## src/rtl/cordic_req_arbiter.sv

```systemverilog
// Round-robin front end that shares one cordic_sin_cos core between N_REQ requesters.
// Define CORDIC_ARB_TIMEOUT_EN to add a WAIT-state watchdog that returns rsp_err on a stalled core.
module cordic_req_arbiter #(
  parameter int N_REQ          = 4,
  parameter int ID_W           = 2,
  parameter int TIMEOUT_CYCLES = 64
) (
  input  logic                 clk,
  input  logic                 reset,
  input  logic [N_REQ-1:0]     req,
  input  logic [16*N_REQ-1:0]  req_angle,
  output logic [N_REQ-1:0]     ack,
  output logic                 busy,
  output logic                 rsp_valid,
  output logic [ID_W-1:0]      rsp_id,
  output logic [15:0]          rsp_sine,
  output logic [15:0]          rsp_cosine,
  output logic                 rsp_err,
  output logic                 core_start,
  output logic [15:0]          core_angle,
  input  logic [15:0]          core_sine,
  input  logic [15:0]          core_cosine,
  input  logic                 core_done
);

  typedef enum logic [2:0] {IDLE, NORM, ISSUE, WAIT, RESP} state_e;

  state_e          state_q;
  logic [ID_W-1:0] rrPtr_q, grantId_q, rspId_q;
  logic [15:0]     workAngle_q, coreAngle_q, rspSine_q, rspCosine_q;
  logic [2:0]      normK_q;
  logic            blankDone_q, coreStart_q, rspValid_q;

  logic            winFound;
  logic [ID_W-1:0] winIdx;
  logic [15:0]     winAngle;
  logic [16:0]     normThresh;
  logic [15:0]     normNext;

  // Round-robin search: indices above rrPtr_q first, then wrap to the low ones.
  always_comb begin
    winFound = 1'b0;
    winIdx   = '0;
    winAngle = '0;
    for (int i = 0; i < N_REQ; i++) begin
      if (!winFound && req[i] && (i > int'(rrPtr_q))) begin
        winFound = 1'b1;
        winIdx   = ID_W'(i);
        winAngle = req_angle[16*i +: 16];
      end
    end
    for (int i = 0; i < N_REQ; i++) begin
      if (!winFound && req[i] && (i <= int'(rrPtr_q))) begin
        winFound = 1'b1;
        winIdx   = ID_W'(i);
        winAngle = req_angle[16*i +: 16];
      end
    end
  end

  // Ack must land in the same IDLE cycle the winner is chosen; reset masks it.
  always_comb begin
    ack = '0;
    for (int i = 0; i < N_REQ; i++) begin
      ack[i] = !reset && (state_q == IDLE) && winFound && (int'(winIdx) == i);
    end
  end

  always_comb begin
    normThresh = 17'd360 << normK_q;
    normNext   = workAngle_q;
    if ({1'b0, workAngle_q} >= normThresh) begin
      normNext = workAngle_q - normThresh[15:0];
    end
  end

`ifdef CORDIC_ARB_TIMEOUT_EN
  localparam int WD_W = $clog2(TIMEOUT_CYCLES + 1);
  logic [WD_W-1:0] wdCount_q;
  logic            rspErr_q;
`endif

  always_ff @(posedge clk or posedge reset) begin
    if (reset) begin
      state_q     <= IDLE;
      rrPtr_q     <= ID_W'(N_REQ - 1);
      grantId_q   <= '0;
      rspId_q     <= '0;
      workAngle_q <= '0;
      coreAngle_q <= '0;
      rspSine_q   <= '0;
      rspCosine_q <= '0;
      normK_q     <= '0;
      blankDone_q <= 1'b0;
      coreStart_q <= 1'b0;
      rspValid_q  <= 1'b0;
`ifdef CORDIC_ARB_TIMEOUT_EN
      wdCount_q   <= '0;
      rspErr_q    <= 1'b0;
`endif
    end else begin
      coreStart_q <= 1'b0;
      rspValid_q  <= 1'b0;
      case (state_q)
        IDLE: begin
          if (winFound) begin
            grantId_q   <= winIdx;
            rrPtr_q     <= winIdx;
            workAngle_q <= winAngle;
            normK_q     <= 3'd7;
            state_q     <= NORM;
          end
        end
        NORM: begin
          workAngle_q <= normNext;
          if (normK_q == 3'd0) begin
            coreAngle_q <= normNext;
            coreStart_q <= 1'b1;
            state_q     <= ISSUE;
          end else begin
            normK_q <= normK_q - 3'd1;
          end
        end
        ISSUE: begin
          blankDone_q <= 1'b0;
`ifdef CORDIC_ARB_TIMEOUT_EN
          wdCount_q   <= '0;
`endif
          state_q     <= WAIT;
        end
        WAIT: begin
          // The core still shows the previous done level during the first WAIT cycle.
          if (blankDone_q && core_done) begin
            rspSine_q   <= core_sine;
            rspCosine_q <= core_cosine;
            rspId_q     <= grantId_q;
            rspValid_q  <= 1'b1;
`ifdef CORDIC_ARB_TIMEOUT_EN
            rspErr_q    <= 1'b0;
`endif
            state_q     <= RESP;
`ifdef CORDIC_ARB_TIMEOUT_EN
          end else if (wdCount_q == WD_W'(TIMEOUT_CYCLES - 1)) begin
            rspSine_q   <= '0;
            rspCosine_q <= '0;
            rspId_q     <= grantId_q;
            rspValid_q  <= 1'b1;
            rspErr_q    <= 1'b1;
            state_q     <= RESP;
`endif
          end else begin
            blankDone_q <= 1'b1;
`ifdef CORDIC_ARB_TIMEOUT_EN
            wdCount_q   <= wdCount_q + 1'b1;
`endif
          end
        end
        RESP: begin
          state_q <= IDLE;
        end
        default: begin
          state_q <= IDLE;
        end
      endcase
    end
  end

`ifdef CORDIC_ARB_TIMEOUT_EN
  assign rsp_err = rspErr_q;
`else
  logic unusedTimeout;
  assign unusedTimeout = (TIMEOUT_CYCLES != 0);
  assign rsp_err       = 1'b0;
`endif

  assign busy       = (state_q != IDLE);
  assign rsp_valid  = rspValid_q;
  assign rsp_id     = rspId_q;
  assign rsp_sine   = rspSine_q;
  assign rsp_cosine = rspCosine_q;
  assign core_start = coreStart_q;
  assign core_angle = coreAngle_q;

endmodule

```

## config.mk

```make
export PLATFORM = asap7
export DESIGN_NAME = cordic_req_arbiter
export DESIGN_NICKNAME = d
export VERILOG_FILES = /design/src/rtl/cordic_req_arbiter.sv
export SDC_FILE = /design/constraint.sdc
export NUM_CORES = 1
export LEC_CHECK = 0
export BUFFER_PORTS_ARGS = -buffer_cell BUFx2_ASAP7_75t_R
export CORE_MARGIN = 3
export CORE_UTILIZATION = 50
export CORNER = TC
export DETAILED_ROUTE_END_ITERATION = 12
export MAX_ROUTING_LAYER = M5
export PLACE_DENSITY = 0.79
export SYNTH_ARGS = -nofsm -noshare
export SYNTH_HDL_FRONTEND = slang
export SYNTH_SLANG_ARGS = --single-unit
```

## constraint.sdc

```tcl
# times in ps, capacitances in fF
create_clock -name clk -period 395 [get_ports clk]
set_input_delay 39.5 -clock clk [delete_from_list [all_inputs] [get_ports clk]]
set_output_delay 39.5 -clock clk [all_outputs]
set_load 2 [all_outputs]
```

; After elaboration in Yosys (flattened, before gate mapping)
; Cells that the tools add are included.
[totals]
input_bits = 103
word_cells = 109
register_bits = 79
[op_classes]
n_reduce_logical = 39
n_addsub = 2
n_eq_ne = 11
mux = 37
n_shift = 1
magnitude_cmp = 7
[op_table]
columns = operator, count
row1 = $mux 16, 9
row2 = $pmux 16 s2, 1
row3 = $logic_and 1x1->1, 19
row4 = $ge 16x17->1, 1
row5 = $shl 9x3->17 const A, 1
row6 = $sub 16x16->16, 1
row7 = $mux 3, 5
row8 = $mux 1, 13
row9 = $mux 2, 6
row10 = $pmux 3 s4, 1
row11 = $ne 2x2->1 const B, 5
row12 = $reduce_and 2->1, 5
row13 = $logic_not 1->1, 7
row14 = $eq 3x2->1 const B, 2
row15 = $logic_not 3->1, 2
row16 = $pmux 3 s2, 1
row17 = $reduce_and 3->1, 2
row18 = $eq 2x2->1 const B, 2
row19 = $gt 2x2->1 const A, 2
row20 = $le 2x2->1 const A, 2
row21 = $reduce_bool 2->1, 2
row22 = $eq 3x1->1 const B, 1
row23 = $reduce_bool 3->1, 1
row24 = $sub 3x1->3 const B, 1
row25 = 5 further kinds, 5

; Logic depth before layout (Yosys ltp)
[logic_depth]
word_depth = 28
mapped_depth = 11
ltp_nobuf = 8

; Worst setup path before layout
; No wires, ideal clock.
[synth_timing]
path_type = input to output
from = input port reset
to = output port ack[1]
arrival_time_ps = 363.4
path_stages = 2
setup_slack_ps = -7.9
cell_sequence = INVx1 > AND3x1
[synth_via]
elab_chain_len = 4
[synth_rtl]
columns = element, line
row1 = from (decl), 9  ; input logic reset,
row2 = $logic_not 1->1 (no source line), --
row3 = $logic_and 1x1->1 (3 in series), 65  ; ack[i] = !reset && (state_q == IDLE) && winFound && (int'(winIdx) == i);
row4 = to (decl), 12  ; output logic [N_REQ-1:0] ack,
; Every way passes these cells.

; Worst setup path after layout
[layout_timing]
from = register normK_q[1]
to = register coreAngle_q[7], in the netlist core_angle[7]
[layout_via]
elab_chain_len = 3
[layout_rtl]
columns = element, line
row1 = from (decl), 31  ; logic [2:0] normK_q;
row2 = from (signal assigned), 121  ; normK_q <= normK_q - 3'd1;
row3 = $shl 9x3->17, 70  ; normThresh = 17'd360 << normK_q;
row4 = $sub 16x16->16 / $ge 16x17->1 (equally long branches), "73, 72"
row5 = $mux 16, 72  ; if ({1'b0, workAngle_q} >= normThresh) begin
row6 = to (signal assigned), 117  ; coreAngle_q <= normNext;
row7 = to (decl), 30  ; logic [15:0] workAngle_q, coreAngle_q, rspSine_q, rspCosine_q;
; Parallel ways exist; a longest one is shown, timed or not.
; A chain may end at the register's enable or synchronous reset.

==> reports/metrics.yaml <==
status: "finished, final reports clean"
clock_skew_ps: 4.13
vdd_ir_drop_max_mv: 7.38
synth_comb_area_leader: "compound AO/OA/AOI/OAI gates"
drtAntennaViolNets: 0
dp_hpwl_um: 1960
wl_m2_um: 801
rr_worst_depth: 10
syn-instance-count: 631
reg2reg_slack_ps: 0.5
routabilityCongestion: 0.641
num_rows: 46
antenna_cells: 0
synth.avg_cell_area_um2: 0.132
synth_ff_type: "DFFASRHQNx1"
r2r-end: "core_angle[7]"
seq_area_frac_synth_pct: 36.0
drt-pass1-iter-count: 4
cts_tree: "built"
fin_crit_sh_pct: 99.9
cts.sinks: 79
dpl_cell_area_um2: 102
grt_use_total_pct: 10.2
holdCritStartpoint: "core_cosine[15]"
synth_compound_area_share_pct: 31.1
die_h_um: 18.9
drive_above_1_share_pct: 48.3
io_pins: 161
cp-start-kind: "flip-flop"
setup-violations-final: 0
worst_setup_path_end_kind: "flip-flop"
synthAdderAreaFrac_pct: 0
synth_xor_area_share_pct: 5.41
r2r_start: "normK_q[1]"
cts_max_level: 3
maxCapViolCount: 0
clk_pin_slew_ps: 27
cts_buffer_depth: 2
via_count: 7158
die_w_um: 18.9
fin_area_um2: 105
grt_pass1_wl_um: 3600
hold_class: "in2reg"
root_buffer: "BUFx4"
fin_nets: 997
wl_m4_um: 377
ys_ff_latch: 79
relSlewSlack_pct: 21.4
whs_ps: 7.15
setup_tns_ps: 0
arrival_ps: 452
slew_violations: 0
cp_max_fo: 14
place_ws_ps: 4.50
synth.distinct_cells: 42
remaining_drc_errors: 0
ctsHoldBuffers: 0
via_per_inst: 7.23
grt_pass1_vias: 6551
whs_path_depth: 3
core-area_um2: 160
drtIter0Drc: 257
setup_slack_ps: 0.463
route.top_layer_used: "M5"
grt_overflow: 0
crit_type: "reg2reg"
ys_warn_count: 1
wl_per_cell_um: 2.45
cts_made_buffers: 9
clk_latency_ps: 65
dieArea_um2: 357
critPathRequiredTime_ps: 452
rsz0062_at_grt: "yes"
portBuffers: 159
worstMarginPinSlew_ps: 252
power.density_mw_per_mm2: 23100
syn_to_final_growth_pct: 26.4
grt_max_degree: 80
synth-simple-area-share_pct: 18.0
max_freq_mhz: 2530
hold_violations: 0
period_needed_ps: 395
fin_total_pwr_uw: 2430
wl_m3_um: 1110
initial_core_util_pct: 52.2
hold_end: "rsp_cosine[15]"
synthArstFlopShare_pct: 100
cellLeakagePower_uw: 0.0767
routed_wl_um: 2420
syn_area_um2: 83.3
==> metal layers <==
metal	track usage, %	vias up
M7	-	-
M6	-	0
M5	3.05	0
M4	4.24	92
M3	15.0	554
M2	16.1	3886
M1	-	2626
==> cell usage after synthesis, drive strengths merged, types with 9 or more instances <==
master	n	area, um2
AO32	11	1.28
NAND2	25	2.19
XNOR2	23	3.70
AND2	15	1.31
OA211	12	1.40
OR2	40	3.50
INV	90	3.97
AND3	29	2.55
AOI21	18	2.10
OAI21	13	1.52
OR3	31	2.71
BUF	48	3.88
AO221	9	1.33
DFFASRHQN	79	29.9
AO22	10	1.34
AO21	34	2.97
NOR2	15	1.31
OA21	75	7.65
AO222	11	1.92
==> cell type report <==
class / count / area, um2
Multi-Input combinational cell: 413 / 45.6
Clock inverter: 5 / 0.714
Fill cell: 834 / 54.4
Clock buffer: 10 / 1.09
Tie cell: 80 / 3.50
Tap cell: 92 / 2.68
Inverter: 90 / 3.99
Timing Repair Buffer: 221 / 17.7
Sequential cell: 79 / 29.9
==> worst max path at each step <==
stage / from / endpoint / slack (ps) / cells after the start
final: normK_q[1] / core_angle[7] / 0.5 / 10
after global routing: normK_q[1] / core_angle[5] / -3 / 10
after CTS: rrPtr_q[1] / ack[2] / 4 / 7
after detailed placement: normK_q[2] / core_angle[7] / 5 / 11
after global placement: normK_q[1] / core_angle[7] / 12 / 10
after floorplan: normK_q[2] / core_angle[15] / 12 / 11
==> cells by family after synthesis <==
| group | after synthesis |
|---|---|
| compound gates | 217 |
| simple gates | 167 |
| buf+inv | 138 |
| flops | 79 |
| xor+xnor | 28 |
| other cells | 2 |
==> critical path, stage by stage (launching register included) <==
cell	delay, ps
DFFASRHQNx1	62
BUFx6f	27
XNOR2x2	38
OR3x1	29
AO32x1	31
AO221x2	44
NAND3x1	33
AO31x2	43
BUFx3	33
AND3x1	29
AOI211x1	12
==> stage by stage <==
stage          std cells  utilization (%)
2_1_floorplan        709                -
3_3_place_gp         958             63.6
3_5_place_dp         958             63.6
4_1_cts              981             65.2
5_1_grt              990             65.9
6_report             990             65.9
==> power breakdown <==
| part | total (uW) | switching [uW] | leakage, uW | internal (uW) |
|---|---|---|---|---|
| Sequential | 504 | 76.2 | 0.0142 | 427 |
| Combinational | 1780 | 875 | 0.0605 | 907 |
| Clock | 147 | 89.4 | 0.00194 | 57.2 |
==> cell usage in the layout, fill, tap and decap left out, drive strengths merged <==
| master | synthesis | final |
|---|---|---|
| AND2 | 15 | 15 |
| AND3 | 29 | 29 |
| AND4 | 3 | 3 |
| AO21 | 34 | 34 |
| AO22 | 10 | 10 |
| AO221 | 9 | 9 |
| AO222 | 11 | 11 |
| AO31 | 4 | 5 |
| AO32 | 11 | 11 |
| AOI21 | 18 | 18 |
| AOI211 | 8 | 8 |
| AOI22 | 5 | 5 |
| AOI221 | 2 | 2 |
| BUF | 48 | 231 |
| CKINVDC | 0 | 1 |
| DFFASRHQN | 79 | 79 |
| INV | 90 | 94 |
| NAND2 | 25 | 25 |
| NAND3 | 2 | 2 |
| NOR2 | 15 | 15 |
| NOR3 | 1 | 1 |
| OA21 | 75 | 75 |
| OA211 | 12 | 12 |
| OA22 | 2 | 2 |
| OA31 | 2 | 2 |
| OA33 | 1 | 1 |
| OAI21 | 13 | 13 |
| OR2 | 40 | 40 |
| OR3 | 31 | 31 |
| OR4 | 4 | 4 |
| OR5 | 2 | 2 |
| TIEHI | 1 | 79 |
| TIELO | 1 | 1 |
| XNOR2 | 23 | 23 |
| XOR2 | 5 | 5 |
==> flip-flops by register name, summed over array words and instances, names as in the netlist, 2 cells and up <==
register	flops
rsp_id	2
normK_q	3
core_angle	16
rsp_cosine	16
rrPtr_q	2
workAngle_q	16
rsp_sine	16
grantId_q	2
state_q	3
==> repair_timing <==
item                       in CTS  in global routing
pin swaps                       1                  2
gates cloned                    0                  1
hold endpoints to repair        0                  0
resized for setup               0                  5
setup endpoints to repair       3                 17
setup buffers                   8                  8
No activity file was read; power rests on OpenSTA's default activity.
